### src/rtl/pipe_pkg.sv
// Shared definitions for the inter-stage pipeline registers: control bit positions,
// default field widths and the packed entry layout for the default configuration.
package pipe_pkg;

    localparam int CTRL_RW_BIT     = 0;
    localparam int CTRL_MEMREG_BIT = 1;

    localparam int PIPE_DATA_W   = 32;
    localparam int PIPE_ADDR_W   = 5;
    localparam int PIPE_CTRL_W   = 2;
    localparam int PIPE_NUM_DATA = 2;

    typedef struct packed {
        logic [PIPE_CTRL_W-1:0]               ctrl;
        logic [PIPE_ADDR_W-1:0]               rd_addr;
        logic [PIPE_NUM_DATA*PIPE_DATA_W-1:0] data;
    } pipe_entry_t;

endpackage

### src/rtl/pipe_entry_reg.sv
// One valid flag plus payload. Clear drops only the valid flag; payload keeps its
// last value so outputs show stale data rather than toggling on a kill.
module pipe_entry_reg #(
    parameter int W = 8
) (
    input  logic         clk_i,
    input  logic         rst_i,
    input  logic         load_i,
    input  logic         clear_i,
    input  logic [W-1:0] d_i,
    output logic         v_o,
    output logic [W-1:0] q_o
);

    always_ff @(posedge clk_i or posedge rst_i) begin
        if (rst_i) begin
            v_o <= 1'b0;
            q_o <= '0;
        end else if (clear_i) begin
            v_o <= 1'b0;
        end else if (load_i) begin
            v_o <= 1'b1;
            q_o <= d_i;
        end
    end

endmodule

### src/rtl/pipe_stage_skid.sv
// Pipeline stage register with a two-entry skid buffer (main + hidden skid),
// valid/ready flow control, flush, and global start/stall gating.
module pipe_stage_skid
    import pipe_pkg::*;
#(
    parameter int DATA_W   = PIPE_DATA_W,
    parameter int NUM_DATA = PIPE_NUM_DATA,
    parameter int CTRL_W   = PIPE_CTRL_W,
    parameter int ADDR_W   = PIPE_ADDR_W
) (
    input  logic                       clk_i,
    input  logic                       rst_i,
    input  logic                       start_i,
    input  logic                       stall_i,
    input  logic                       flush_i,
    input  logic                       in_valid_i,
    output logic                       in_ready_o,
    input  logic [CTRL_W-1:0]          ctrl_i,
    input  logic [ADDR_W-1:0]          rd_addr_i,
    input  logic [NUM_DATA*DATA_W-1:0] data_i,
    output logic                       out_valid_o,
    input  logic                       out_ready_i,
    output logic [CTRL_W-1:0]          ctrl_o,
    output logic [ADDR_W-1:0]          rd_addr_o,
    output logic [NUM_DATA*DATA_W-1:0] data_o
);

    typedef struct packed {
        logic [CTRL_W-1:0]          ctrl;
        logic [ADDR_W-1:0]          rd_addr;
        logic [NUM_DATA*DATA_W-1:0] data;
    } entry_t;

    localparam int ENT_W = $bits(entry_t);

    entry_t in_ent;
    entry_t m_ent;
    entry_t s_ent;
    entry_t m_d;
    logic   m_v;
    logic   s_v;
    logic   en;
    logic   acc_in;
    logic   acc_out;
    logic   m_load;
    logic   m_clr;
    logic   s_load;
    logic   s_clr;

    assign in_ent = '{ctrl: ctrl_i, rd_addr: rd_addr_i, data: data_i};

    assign en         = start_i & ~stall_i;
    assign in_ready_o = en & ~s_v;
    assign acc_in     = in_valid_i & in_ready_o;
    assign acc_out    = m_v & out_ready_i & en;

    // Main refills from skid first so nothing overtakes the older skid entry.
    // acc_in/acc_out already imply en, so en=0 naturally holds both entries.
    assign m_d    = s_v ? s_ent : in_ent;
    assign m_load = ~flush_i & ((~m_v & acc_in) | (acc_out & (s_v | acc_in)));
    assign m_clr  = flush_i | (acc_out & ~s_v & ~acc_in);
    assign s_load = ~flush_i & m_v & ~acc_out & acc_in;
    assign s_clr  = flush_i | (s_v & acc_out);

    pipe_entry_reg #(.W(ENT_W)) u_main (
        .clk_i   (clk_i),
        .rst_i   (rst_i),
        .load_i  (m_load),
        .clear_i (m_clr),
        .d_i     (m_d),
        .v_o     (m_v),
        .q_o     (m_ent)
    );

    pipe_entry_reg #(.W(ENT_W)) u_skid (
        .clk_i   (clk_i),
        .rst_i   (rst_i),
        .load_i  (s_load),
        .clear_i (s_clr),
        .d_i     (in_ent),
        .v_o     (s_v),
        .q_o     (s_ent)
    );

    // Control is masked on bubbles so RegWrite can never fire on a stale entry.
    assign out_valid_o = m_v;
    assign ctrl_o      = m_ent.ctrl & {CTRL_W{m_v}};
    assign rd_addr_o   = m_ent.rd_addr;
    assign data_o      = m_ent.data;

endmodule

### config.mk
export PLATFORM = ihp-sg13g2
export DESIGN_NAME = pipe_stage_skid
export DESIGN_NICKNAME = d
export VERILOG_FILES = /design/src/rtl/pipe_pkg.sv /design/src/rtl/pipe_entry_reg.sv /design/src/rtl/pipe_stage_skid.sv
export SDC_FILE = /design/constraint.sdc
export NUM_CORES = 1
export LEC_CHECK = 0
export BUFFER_PORTS_ARGS = -buffer_cell sg13g2_buf_2
export CAP_MARGIN = 5
export CORE_UTILIZATION = 55
export DETAILED_ROUTE_END_ITERATION = 10
export GPL_TIMING_DRIVEN = 0
export PLACE_DENSITY = 0.86
export SYNTH_ARGS = -nofsm -noshare
export SYNTH_HDL_FRONTEND = slang
export SYNTH_HIERARCHICAL = 1
export SYNTH_SLANG_ARGS = --single-unit
### constraint.sdc
create_clock -name clk_i -period 2.4 [get_ports clk_i]
set_input_delay 0.48 -clock clk_i [delete_from_list [all_inputs] [get_ports clk_i]]
set_output_delay 0.48 -clock clk_i [all_outputs]
set_load 0.01 [all_outputs]
### ihp-sg13g2_excerpts/config.mk
# From ihp-sg13g2/config.mk (excerpt)
# The design's config.mk overrides what is set with ?=.
export DONT_USE_CELLS += \
sg13g2_lgcp_1 \
sg13g2_sighold \
sg13g2_slgcp_1 \
sg13g2_dfrbp_2
export MIN_ROUTING_LAYER    ?= Metal2
export MAX_ROUTING_LAYER    ?= Metal5
### ihp-sg13g2_excerpts/tech.lef
# From ihp-sg13g2/lef/sg13g2_tech.lef (excerpt)
LAYER Metal1
  TYPE ROUTING ;
  DIRECTION HORIZONTAL ;
  PITCH 0.42 ;
  WIDTH 0.16 ;
END Metal1
LAYER Metal2
  TYPE ROUTING ;
  DIRECTION VERTICAL ;
  PITCH 0.48 ;
  WIDTH 0.20 ;
END Metal2
LAYER Metal3
  TYPE ROUTING ;
  DIRECTION HORIZONTAL ;
  PITCH 0.42 ;
  WIDTH 0.20 ;
END Metal3
LAYER Metal4
  TYPE ROUTING ;
  DIRECTION VERTICAL ;
  PITCH 0.48 ;
  WIDTH 0.20 ;
END Metal4
LAYER Metal5
  TYPE ROUTING ;
  DIRECTION HORIZONTAL ;
  PITCH 0.42 ;
  WIDTH 0.20 ;
END Metal5
# From ihp-sg13g2/lef/sg13g2_stdcell.lef (excerpt)
SITE CoreSite
  CLASS CORE ;
  SIZE 0.48 BY 3.78 ;
END CoreSite
### ihp-sg13g2_excerpts/setRC.tcl
# From ihp-sg13g2/setRC.tcl (excerpt)
# kohm/um and pF/um, for estimates until the routed wires are extracted.
set_layer_rc -layer Metal2 -resistance 2.53519E-03 -capacitance 1.69121E-04
set_layer_rc -layer Metal3 -resistance 1.54329E-03 -capacitance 1.82832E-04
set_layer_rc -layer Metal4 -resistance 6.31424E-04 -capacitance 1.66454E-04
set_layer_rc -layer Metal5 -resistance 6.84051E-04 -capacitance 8.57431E-05
set_wire_rc -signal -resistance 2.07259E-03 -capacitance 1.73072E-04
set_wire_rc -clock -resistance 2.48603E-03 -capacitance 1.44812E-04
### ihp-sg13g2_excerpts/cells.lib
/* An excerpt, not the whole library; the values are those that the flow read. Cells: for some kinds
   of gate, the type with the most instances after synthesis of the first run. Some cells of the
   worst setup path after synthesis of the first run are included. Some of that path's arcs have
   their delay table, with only the index points near the path's slews and loads. Of an arc's
   conditions, only those that set its delay on the path are kept. Everything else is left out. */
/* ihp-sg13g2/lib/sg13g2_stdcell_typ_1p20V_25C.lib */
library (sg13g2_stdcell_typ_1p20V_25C) {
  delay_model : table_lookup;
  capacitive_load_unit (1,pf);
  leakage_power_unit : "1pW";
  time_unit : "1ns";
  voltage_unit : "1V";
  nom_temperature : 25;
  nom_voltage : 1.2;
  operating_conditions (sg13g2_stdcell_typ_1p20V_25C) {
    process : 1;
    temperature : 25;
    voltage : 1.2;
  }
  lu_table_template (TIMING_DELAY_7x7ds1) {
    variable_1 : input_net_transition;
    variable_2 : total_output_net_capacitance;
  }
  cell (sg13g2_and4_1) {
    area : 14.5152;
    pin (X) {
      direction : "output";
      function : "(A*B*C*D)";
      timing () {
        related_pin : "C";
        timing_sense : positive_unate;
        timing_type : combinational;
        cell_rise (TIMING_DELAY_7x7ds1) {
          index_1 ("0.0186, 0.0966");
          index_2 ("0.001, 0.0234");
          values ( \
            "0.135677, 0.218892", \
            "0.163985, 0.247489" \
          );
        }
      }
    }
    pin (A) {
      direction : "input";
      capacitance : 0.00236977;
      rise_capacitance : 0.0023564;
      fall_capacitance : 0.00238314;
    }
    pin (B) {
      direction : "input";
      capacitance : 0.00249579;
      rise_capacitance : 0.00253026;
      fall_capacitance : 0.00246131;
    }
    pin (C) {
      direction : "input";
      capacitance : 0.00249119;
      rise_capacitance : 0.00253497;
      fall_capacitance : 0.00244741;
    }
    pin (D) {
      direction : "input";
      capacitance : 0.00249915;
      rise_capacitance : 0.00255237;
      fall_capacitance : 0.00244592;
    }
  }
  cell (sg13g2_buf_16) {
    area : 45.36;
    cell_leakage_power : 1385.39;
    pin (X) {
      direction : "output";
      function : "A";
      timing () {
        related_pin : "A";
        timing_sense : positive_unate;
        timing_type : combinational;
        cell_rise (TIMING_DELAY_7x7ds1) {
          index_1 ("0.0186, 0.0966");
          index_2 ("0.001, 0.3744");
          values ( \
            "0.0559696, 0.129942", \
            "0.09361, 0.168776" \
          );
        }
      }
    }
    pin (A) {
      direction : "input";
      capacitance : 0.0170499;
      rise_capacitance : 0.0173358;
      fall_capacitance : 0.016764;
    }
  }
  cell (sg13g2_buf_8) {
    area : 23.5872;
    pin (X) {
      direction : "output";
      function : "A";
      timing () {
        related_pin : "A";
        timing_sense : positive_unate;
        timing_type : combinational;
        cell_rise (TIMING_DELAY_7x7ds1) {
          index_1 ("0.0186, 0.0966");
          index_2 ("0.001, 0.1872, 0.312");
          values ( \
            "0.0558704, 0.128711, 0.172578", \
            "0.0936785, 0.167695, 0.211413" \
          );
        }
      }
    }
    pin (A) {
      direction : "input";
      capacitance : 0.00856578;
      rise_capacitance : 0.00870885;
      fall_capacitance : 0.00842272;
    }
  }
  cell (sg13g2_dfrbpq_1) {
    area : 48.9888;
    cell_leakage_power : 510.516;
    pin (Q) {
      direction : "output";
      function : "IQ";
    }
    pin (CLK) {
      direction : "input";
      capacitance : 0.00276968;
      rise_capacitance : 0.00296935;
      fall_capacitance : 0.00253673;
    }
    pin (D) {
      direction : "input";
      capacitance : 0.00141962;
      rise_capacitance : 0.00140953;
      fall_capacitance : 0.00142972;
    }
    pin (RESET_B) {
      direction : "input";
      capacitance : 0.00508666;
      rise_capacitance : 0.00509659;
      fall_capacitance : 0.00507838;
    }
    ff (IQ,IQN) {
      clear : "RESET_B'";
      clocked_on : "CLK";
      next_state : "D";
    }
  }
  cell (sg13g2_mux2_1) {
    area : 18.144;
    cell_leakage_power : 246.339;
    pin (X) {
      direction : "output";
      function : "(!S*A0)+(S*A1)";
      timing () {
        related_pin : "S";
        timing_sense : negative_unate;
        timing_type : combinational;
        when : "(A0 * !A1)";
        cell_fall (TIMING_DELAY_7x7ds1) {
          index_1 ("0.0186, 0.0966, 0.174");
          index_2 ("0.001, 0.0234");
          values ( \
            "0.138607, 0.204684", \
            "0.171992, 0.237997", \
            "0.193266, 0.259153" \
          );
        }
      }
    }
    pin (A0) {
      direction : "input";
      capacitance : 0.00278055;
      rise_capacitance : 0.00282301;
      fall_capacitance : 0.00273808;
    }
    pin (A1) {
      direction : "input";
      capacitance : 0.00288461;
      rise_capacitance : 0.0029269;
      fall_capacitance : 0.00284232;
    }
    pin (S) {
      direction : "input";
      capacitance : 0.00505031;
      rise_capacitance : 0.00509659;
      fall_capacitance : 0.00500403;
    }
  }
  cell (sg13g2_nand2b_1) {
    area : 9.072;
    pin (Y) {
      direction : "output";
      function : "!(!A_N*B)";
      timing () {
        related_pin : "A_N";
        timing_sense : positive_unate;
        timing_type : combinational;
        cell_fall (TIMING_DELAY_7x7ds1) {
          index_1 ("0.0186, 0.0966, 0.174");
          index_2 ("0.001, 0.0234");
          values ( \
            "0.0626503, 0.158686", \
            "0.0948581, 0.191487", \
            "0.11484, 0.211766" \
          );
        }
      }
    }
    pin (A_N) {
      direction : "input";
      capacitance : 0.00224218;
      rise_capacitance : 0.0022721;
      fall_capacitance : 0.00221226;
    }
    pin (B) {
      direction : "input";
      capacitance : 0.00302537;
      rise_capacitance : 0.00314371;
      fall_capacitance : 0.00290704;
    }
  }
  cell (sg13g2_nor2_1) {
    area : 7.2576;
    cell_leakage_power : 82.9235;
    pin (Y) {
      direction : "output";
      function : "!(A+B)";
    }
    pin (A) {
      direction : "input";
      capacitance : 0.00304068;
      rise_capacitance : 0.00301218;
      fall_capacitance : 0.00306918;
    }
    pin (B) {
      direction : "input";
      capacitance : 0.00291906;
      rise_capacitance : 0.00299277;
      fall_capacitance : 0.00284534;
    }
  }
  cell (sg13g2_nor2_2) {
    area : 10.8864;
    pin (Y) {
      direction : "output";
      function : "!(A+B)";
      timing () {
        related_pin : "B";
        timing_sense : negative_unate;
        timing_type : combinational;
        cell_rise (TIMING_DELAY_7x7ds1) {
          index_1 ("0.0966, 0.174");
          index_2 ("0.001, 0.0234");
          values ( \
            "0.0515849, 0.133242", \
            "0.062146, 0.161613" \
          );
        }
      }
    }
    pin (A) {
      direction : "input";
      capacitance : 0.00580332;
      rise_capacitance : 0.0057576;
      fall_capacitance : 0.00584904;
    }
    pin (B) {
      direction : "input";
      capacitance : 0.00560432;
      rise_capacitance : 0.00575112;
      fall_capacitance : 0.00545751;
    }
  }
}
Yosys cells after proc, flatten, opt, wreduce, memory -nomap -nowiden
Cells that the tools add are included.
{"block": "classes", "muxes": 5, "bitwise": 27, "reduce_logical": 4}
{"cell": "2-to-1 mux 71 bit", "n": 1}
{"cell": "AND 1 bit", "n": 14}
{"cell": "inverter 1 bit", "n": 8}
{"cell": "2-to-1 mux 1 bit", "n": 4}
{"cell": "bitwise OR 1 bit", "n": 4}
{"cell": "AND reduction 2 bit", "n": 2}
{"cell": "nonzero test 2 bit", "n": 2}
{"cell": "AND 2 bit", "n": 1}
{"block": "word_totals", "regBits": 144, "inputBits": 78, "out_inout_bits": 73, "elab_cells": 40}

Longest topological paths before layout
Gate-level depths: netlist of the first run.
{"block": "depth", "depth_word": 10, "depth_mapped": 9, "ltp_nobuf": 5}

Hierarchy
The synthesis of the first run kept the hierarchy.
{"mod": "pipe_entry_reg", "instances": 2, "cells_per_inst": 155, "area_per_inst_um2": 5189.2, "seq_area_each_um2": 3527.2}
{"mod": "pipe_stage_skid", "instances": 1, "cells_per_inst": 95, "area_per_inst_um2": 1738.2, "seq_area_each_um2": 0.0}

Worst setup path after synthesis of the first run
Ideal clock, no wire load.
{"block": "synth_timing", "kind": "input-to-reg", "from": "input stall_i", "to": "register u_skid.q_o[0]", "setup_time_ns": 0.122, "arrival_time_ns": 1.361, "t_required_ns": 2.278, "setup_slack_ns": 0.918, "stages": 7, "path_buffers": 2, "cell_sequence": "nand2b_1 nor2_2 and4_1 nor2b_2 buf_8 buf_16 mux2_1"}
{"block": "synth_between", "word_cells_on_any_way": 12, "cone_classes": "bitwise: 11; reduce/logical: 1"}
{"item": "start: declaration", "line": "pipe_stage_skid.sv:14", "source": "input logic stall_i,"}
{"item": "inverter 1 bit", "line": "pipe_stage_skid.sv:52", "source": "assign en = start_i & ~stall_i;"}
{"item": "AND 1 bit", "line": "pipe_stage_skid.sv:52"}
{"item": "AND 1 bit", "line": "pipe_stage_skid.sv:53", "source": "assign in_ready_o = en & ~s_v;"}
{"item": "named net in_ready_o", "line": "pipe_stage_skid.sv:17", "source": "output logic in_ready_o,"}
{"item": "AND 1 bit", "line": "pipe_stage_skid.sv:54", "source": "assign acc_in = in_valid_i & in_ready_o;"}
{"item": "AND 1 bit", "line": "pipe_stage_skid.sv:62", "source": "assign s_load = ~flush_i & m_v & ~acc_out & acc_in;"}
{"item": "named net s_load", "line": "pipe_stage_skid.sv:47", "source": "logic s_load;"}
{"item": "AND reduction 2 bit (no source line)"}
{"item": "end signal: assignment", "line": "pipe_entry_reg.sv:23", "source": "q_o <= d_i;"}
{"item": "end: declaration", "line": "pipe_entry_reg.sv:12", "source": "output logic [W-1:0] q_o"}
The timed path passes the listed nets, and every way through them passes these cells.
A chain may end at the register's enable or synchronous reset.

Worst setup path in the final report of the first run
{"block": "layout_timing", "from": "register u_skid.v_o", "to": "register u_main.q_o[5]"}
{"block": "layout_between", "elab_chain_len": 8, "word_cells_on_any_way": 15, "cone_classes": "mux: 1; bitwise: 13; reduce/logical: 1"}
{"item": "start: declaration", "line": "pipe_entry_reg.sv:11", "source": "output logic v_o,"}
{"item": "start signal: assignment", "line": "pipe_entry_reg.sv:17", "source": "v_o <= 1'b0;"}
{"item": "start signal: assignment", "line": "pipe_entry_reg.sv:20", "source": "v_o <= 1'b0;"}
{"item": "start signal: assignment", "line": "pipe_entry_reg.sv:22", "source": "v_o <= 1'b1;"}
{"item": "inverter 1 bit", "line": "pipe_stage_skid.sv:53"}
{"item": "AND 1 bit", "line": "pipe_stage_skid.sv:53"}
{"item": "AND 1 bit", "line": "pipe_stage_skid.sv:54"}
{"item": "bitwise OR 1 bit", "line": "pipe_stage_skid.sv:60", "source": "assign m_load = ~flush_i & ((~m_v & acc_in) | (acc_out & (s_v | acc_in)));"}
{"item": "AND 1 bit", "line": "pipe_stage_skid.sv:60"}
{"item": "bitwise OR 1 bit (*)", "line": "pipe_stage_skid.sv:60"}
{"item": "AND 1 bit (*)", "line": "pipe_stage_skid.sv:60"}
{"item": "named net m_load", "line": "pipe_stage_skid.sv:45", "source": "logic m_load;"}
{"item": "AND reduction 2 bit (no source line) (*)"}
{"item": "end signal: assignment", "line": "pipe_entry_reg.sv:23"}
{"item": "end: declaration", "line": "pipe_entry_reg.sv:12"}
Mark *: on every way through the listed nets, which the timed path passes. The rest lies on a longest branch.

Cells and area after synthesis of the first run, for the excerpt's cell types
{"lib_cell": "mux2_1", "n": 213, "area_um2": 3864.7}
{"lib_cell": "dfrbpq_1", "n": 144, "area_um2": 7054.4}
{"lib_cell": "buf_16", "n": 19, "area_um2": 861.8}
{"lib_cell": "nor2_1", "n": 4, "area_um2": 29.0}
{"lib_cell": "buf_8", "n": 3, "area_um2": 70.8}
{"lib_cell": "and4_1", "n": 1, "area_um2": 14.5}
{"lib_cell": "nor2_2", "n": 1, "area_um2": 10.9}
{"lib_cell": "nand2b_1", "n": 1, "area_um2": 9.1}
{"lib_cell": "other types (12)", "n": 19, "area_um2": 201.4}
{"lib_cell": "all cells", "n": 405, "area_um2": 12116.6}

Slew, load and delay along the worst setup path after synthesis of the first run
Ideal clock, no wire load.
{"block": "synth_launch", "kind": "input-to-reg", "input_arrival_ns": 0.4800}
{"lib_cell": "nand2b_1", "pins": "A_N to Y", "edges": "fall to fall", "input_slew_ns": 0.0000, "fanout": 4, "load_cap_pF": 0.0174, "arc_delay_ns": 0.1252, "t_out_ns": 0.6052}
{"lib_cell": "nor2_2", "pins": "B to Y", "edges": "fall to rise", "input_slew_ns": 0.1111, "fanout": 2, "load_cap_pF": 0.0125, "arc_delay_ns": 0.0973, "t_out_ns": 0.7025}
{"lib_cell": "and4_1", "pins": "C to X", "edges": "rise to rise", "input_slew_ns": 0.0832, "fanout": 2, "load_cap_pF": 0.0057, "arc_delay_ns": 0.1768, "t_out_ns": 0.8792}
{"lib_cell": "nor2b_2", "pins": "B_N to Y", "edges": "rise to rise", "input_slew_ns": 0.0495, "fanout": 1, "load_cap_pF": 0.0087, "arc_delay_ns": 0.1164, "t_out_ns": 0.9956}
{"lib_cell": "buf_8", "pins": "A to X", "edges": "rise to rise", "input_slew_ns": 0.0633, "fanout": 8, "load_cap_pF": 0.1264, "arc_delay_ns": 0.1271, "t_out_ns": 1.1227}
{"lib_cell": "buf_16", "pins": "A to X", "edges": "rise to rise", "input_slew_ns": 0.0760, "fanout": 10, "load_cap_pF": 0.0510, "arc_delay_ns": 0.0937, "t_out_ns": 1.2164}
{"lib_cell": "mux2_1", "pins": "S to X", "edges": "rise to fall", "input_slew_ns": 0.0291, "fanout": 1, "load_cap_pF": 0.0014, "arc_delay_ns": 0.1444, "t_out_ns": 1.3608}
{"block": "synth_path_end", "arrival_time_ns": 1.3608, "t_required_ns": 2.2784, "setup_slack_ns": 0.9176}

==> run summary, run 1 <==
Worst-Skew Late Latency: 0.37 ns
Slew headroom: 0.849
Rows: 38
Routed WL per cell: 34.0 um
pins over their fanout limit: 1
CTS Hold Buffers Added: 0
Leak: 524 nW
Total GRT Usage: 0.0915
CP max stage cell: buf_1
layout cell share with drive strength beyond 1: 0.344
Startpoint Class: register
CP Max Fanout: 8
DP Area: 13800 um^2
worst path buffer plus inverter count: 6
Fin Hold WS: 0.315 ns
slowest stage delay, CP: 0.31 ns
die width: 183 um
Hold Path Class: reg -> reg
Max-cap violations: 0
maximum vdd drop: 4.95 mV
DR iter-0 viols: 160
vias in the first global route: 4738
CP top delay family: buffers and inverters
initial core utilization: 0.571
TritonCTS buffer count: 49
Antenna Nets Post-Route: 0
failing checks: max-fanout violations
RSZ-0062 raised after global routing: no
Design Area, Final: 15400 um^2
Fin. Hold Viols: 0
most frequent cells in the layout: mux2_1, buf_2, dfrbpq_1
Multi-input gate area: 4070 um^2
combined flip-flop and latch cell area: 7050 um^2
GRT overflow: 0
Fin Clk Skew: 0.00426 ns
Syn Nets: 483
root buffer cell: buf_8
element type at the critical path end: register
die area: 33600 um^2
synthesized instance count: 405
initial antenna violation count: 0
n_taps: 0
leading cell type in the layout, fill and taps excluded: mux2_1
CTS tree: done
largest net degree at the start of global routing: 17
Worst Path Arrival: 2.29 ns
area delta synth->final: 27.1%
CTS clk-pin slew, worst paths: 0.03 ns
First-pass DRT Iterations: 4
Seq cells post-synth: 144
Core Region: 21200 um^2
final period utilization: 0.852
Synth Area per Inst: 29.9 um^2
worst-case clock buffer depth: 3
status: complete, but fails checks
# Post-CTS Setup Buffers: 0
Top Ports: 151
routed via count: 4059
Max Clock Freq: 0.489 GHz
vias per cell: 6.10
crit path time final: 2.05 ns
H-tree levels: 5
DP HPWL: 17000 um
Ys Warns: 5
# diodes: 0
Synth cell types: 20
Post-synth top flop: dfrbpq_1
PwrDens: 469 nW/um^2
GPL Wtd Cong: 0.548
final WL: 22600 um
crit-path cells: buf_8 -> buf_16 -> buf_1 -> a21oi_1 -> nor4_1 -> nor2b_2 -> buf_8 -> buf_16 -> buf_1 -> mux2_1
Final nets: 729
clk sinks: 144
Buffers on Ports: 150
Reg2Reg Setup Slack: 0.35 ns
Die Y: 183 um
WS Path Type: reg -> reg
max-slew violations: 0
Setup violations, final: 0
CP required: 2.64 ns
post-synthesis sequential area ratio: 0.582
drc violations: 0
Mapped Area: 12100 um^2
first-pass GRT wire length: 34800 um
Resize count post-CTS: 0
worst-margin pin slew: 0.379 ns
Filler Cell Count: 819
flip-flops by register name (all words and copies together), names as in the netlist:
register	count
u_main/q_o	71
u_skid/q_o	71
u_skid/v_o	1
u_main/v_o	1
final cells by class:
type                            instances  area share
Buffer                                 25      0.0634
Clock buffer                           49      0.0977
Clock inverter                         16     0.00566
Inverter                                3     0.00106
Multi-Input combinational cell        233       0.264
Sequential cell                       144       0.458
Timing Repair Buffer                  195       0.110
kinds of logic after synthesis:
family	share of synthesized area
AOI/OAI and AO/OA	0.00150
muxes	0.319
DFF	0.582
buffers and inverters	0.0819
and+or+nand+nor	0.0154
through the flow:
step                power (W)  setup slack (ns)  TNS (ns)  utilization  instances
floorplan             0.00405             0.458         0            -        405
global placement      0.00437            -0.202    -22.42        0.635        555
detailed placement    0.00439             0.346         0        0.650        600
CTS                   0.00726             0.342         0        0.725        665
global route          0.00744             0.217         0        0.725        665
finish                0.00722             0.354         0        0.725        665
power by group:
group	internal, W	switching, W
registers	0.00365	0.000110
clock network	0.00199	0.000867
logic	0.000349	0.000251
synthesized netlist by cell type, types with 2 or more instances:
library cell    n  area [um^2]
and2_1          2         18.1
buf_16         19          862
buf_4           3         43.5
buf_8           3         70.8
dfrbpq_1      144         7050
inv_1           3         16.3
mux2_1        213         3860
nor2_1          4         29.0
nor2b_2         3         38.1
layer usage:
layer	GRT usage	part of all wire	vias up	wire, um
Metal3	0.148	0.46	19	10400
Metal1	-	-	2087	-
Metal2	0.226	0.54	1953	12200
Metal4	0	0.0028	0	63
Metal5	0	0	-	0
worst paths after layout:
path / from / to / cells past startpoint
min reg2reg: u_main/q_o[52] / u_main/q_o[52] / 1
max: u_skid/v_o / u_main/q_o[5] / 10
max in group asynchronous: rst_i / u_skid/q_o[15] / 6
max reg2reg: u_skid/v_o / u_main/q_o[5] / 10
min in group asynchronous: rst_i / u_skid/v_o / 3
min: u_main/q_o[52] / u_main/q_o[52] / 1
No activity file was read; power rests on OpenSTA's default activity.
==> run 2: changes to the inputs <==
--- a/config.mk
+++ b/config.mk
@@ -7,10 +7,10 @@
 export LEC_CHECK = 0
 export BUFFER_PORTS_ARGS = -buffer_cell sg13g2_buf_2
 export CAP_MARGIN = 5
-export CORE_UTILIZATION = 55
+export CORE_UTILIZATION = 50
 export DETAILED_ROUTE_END_ITERATION = 10
 export GPL_TIMING_DRIVEN = 0
-export PLACE_DENSITY = 0.86
+export PLACE_DENSITY = 0.83
 export SYNTH_ARGS = -nofsm -noshare
 export SYNTH_HDL_FRONTEND = slang
 export SYNTH_HIERARCHICAL = 1
==> constraint.sdc (replaced) <==
create_clock -name clk_i -period 1.8 [get_ports clk_i]
set_input_delay 0.36 -clock clk_i [delete_from_list [all_inputs] [get_ports clk_i]]
set_output_delay 0.36 -clock clk_i [all_outputs]
set_load 0.01 [all_outputs]
==> run summary, run 2 (synthesis results as in run 1) <==
leading cell type in the layout, fill and taps excluded: mux2_1
Hold Path Class: in -> reg
Final nets: 728 (-0.14%)
Total GRT Usage: 0.0852 (-0.00633)
max-slew violations: 0 (unchanged)
GPL Wtd Cong: 0.512 (-6.5%)
CP max stage cell: buf_1
pins over their fanout limit: 1 (unchanged)
r2r worst-path depth: 10 (unchanged)
Die Y: 191 um (+3.9%)
CP Max Fanout: 8 (unchanged)
CTS tree: done
biggest regs: u_main/q_o: 71 flops, u_skid/q_o: 71 flops
Top Ports: 151 (unchanged)
# diodes: 0 (unchanged)
die area: 36400 um^2 (+8.1%)
drc violations: 0 (unchanged)
crit-path cells: buf_8 -> buf_16 -> buf_4 -> nor2_2 -> and4_1 -> nor2b_2 -> buf_8 -> buf_16 -> buf_1 -> mux2_1
grt Metal2 use: 0.210 (-0.0164)
Slew headroom: 0.893 (+0.0443)
Routed WL per cell: 34.4 um (+0.94%)
Buffers on Ports: 150 (unchanged)
Max-cap violations: 0 (unchanged)
largest net degree at the start of global routing: 17 (unchanged)
First-pass DRT Iterations: 4 (unchanged)
Hold Crit Endpoint: u_skid/q_o[38]
status: complete, but fails checks
RR Endpoint: u_skid/q_o[55]
vias in the first global route: 4694 (-0.93%)
Core Region: 23400 um^2 (+10%)
area delta synth->final: 27.2%
GRT overflow: 0 (unchanged)
Leak: 660 nW (+26%)
initial core utilization: 0.517 (-0.0537)
slowest stage delay, CP: 0.22 ns (-0.09 ns)
layout cell share with drive strength beyond 1: 0.360 (+0.0156)
r2r startpoint: u_skid/v_o
Worst-Skew Late Latency: 0.37 ns (about the same)
crit path time final: 1.68 ns (-0.367 ns)
first-pass GRT wire length: 34900 um (+0.43%)
Reg2Reg Setup Slack: 0.12 ns (-0.23 ns)
# Post-CTS Setup Buffers: 0 (unchanged)
Fin. Hold Viols: 0 (unchanged)
H-tree levels: 5 (unchanged)
GRT Metal3 Usage: 0.138 (-0.00980)
DP Area: 13800 um^2 (about the same)
Setup violations, final: 0 (unchanged)
PwrDens: 624 nW/um^2 (+33%)
initial antenna violation count: 0 (unchanged)
most frequent cells in the layout: mux2_1, buf_2, dfrbpq_1
maximum vdd drop: 9.58 mV (+93%)
Fin Clk Skew: 0.00451 ns (+0.000251 ns)
final period utilization: 0.932 (+0.0801)
element type at the critical path end: register
failing checks: max-fanout violations
vias per cell: 6.06 (-0.69%)
Max Clock Freq: 0.596 GHz (+22%)
DR iter-0 viols: 174 (+8.8%)
Worst Path Arrival: 1.92 ns (-0.37 ns)
setup tns final: 0 ns (unchanged)
Rows: 40 (+5.3%)
WS Path Type: reg -> reg
GR peak layer: Metal2
final WL: 22800 um (+0.79%)
Hold Crit Start: data_i[38]
CTS clk-pin slew, worst paths: 0.03 ns (about the same)
CP required: 2.04 ns (-0.60 ns)
routed via count: 4025 (-0.84%)
n_taps: 0 (unchanged)
Antenna Nets Post-Route: 0 (unchanged)
clk sinks: 144 (unchanged)
worst-case clock buffer depth: 3 (unchanged)
root buffer cell: buf_8
worst hold stages: 2 (+1)
die width: 191 um (+3.9%)
RSZ-0062 raised after global routing: no
Design Area, Final: 15400 um^2 (+0.11%)
DP HPWL: 17300 um (+2.2%)
Metal4 Use GR: 0 (unchanged)
worst-margin pin slew: 0.268 ns (-0.111 ns)
TritonCTS buffer count: 49 (unchanged)
Startpoint Class: register
-- run 2: changes by cell type in the layout (fill, tap and decap cells not counted), sizes merged --
cell,previous run,this run
buf,269,268
-- run 2: power breakdown --
group / internal [W] / total, W / switching, W
Clock: 0.00266 / 0.00380 / 0.00114
Combinational: 0.000466 / 0.000799 / 0.000333
Sequential: 0.00487 / 0.00502 / 0.000149
Total: 0.00799 / 0.00961 / 0.00162
-- run 2: per-layer routing --
layer / wire [um] / part of all wire / up-vias
Metal5: 0 / 0 / -
Metal1: - / - / 2092
Metal2: 12300 / 0.54 / 1898
Metal4: 228 / 0.010 / 0
Metal3: 10300 / 0.45 / 35
-- run 2: per-stage QoR --
step | utilization | hold WS (ns) | cells | setup slack (ns) | total power, W
finish | 0.657 | 0.191 | 664 | 0.122 | 0.00961
detailed placement | 0.589 | 0.308 | 599 | -0.188 | 0.00586
CTS | 0.657 | 0.162 | 664 | 0.0373 | 0.00967
global placement | 0.575 | 0.308 | 555 | 0.193 | 0.00581
floorplan | - | 0.293 | 405 | 0.438 | 0.00539
global route | 0.657 | 0.159 | 664 | 0.0300 | 0.00991
-- run 2: timing repair --
| action | CTS | global route |
|---|---|---|
| setup endpoints to repair | 112 | 96 |
| gates cloned | 0 | 0 |
| hold buffers | 0 | 0 |
| resized for setup | 8 | 1 |
-- run 2: worst max-delay path by stage --
| stage | cells past startpoint | slack, ns | start | end |
|---|---|---|---|---|
| final | 10 | 0.12 | u_skid/v_o | u_skid/q_o[55] |
| after global routing | 10 | 0.03 | u_skid/v_o | u_skid/q_o[69] |
| after CTS | 10 | 0.04 | u_skid/v_o | u_skid/q_o[55] |
| after detailed placement | 10 | -0.19 | u_skid/v_o | u_main/q_o[47] |
| after global placement | 2 | 0.19 | rst_i | u_skid/q_o[6] |
| after floorplan | 7 | 0.44 | stall_i | u_skid/q_o[0] |
-- run 2: worst max-delay path, delay by kind of cell, from the launching register on --
kind / cells / cell delay (ns)
buffers and inverters: 6 / 0.75
AND/OR/NAND/NOR: 3 / 0.40
multiplexers: 1 / 0.22
flip-flops: 1 / 0.19
-- run 2: area by class of cell --
cell class	instances	area [um^2]
plain buffers	25	976
clock buffers	49	1500
clock inverters	16	87.1
fillers	1008	8030
inverters	3	20.0
multi-input cells	233	4070
flip-flops and latches	144	7050
repair buffers	194	1700
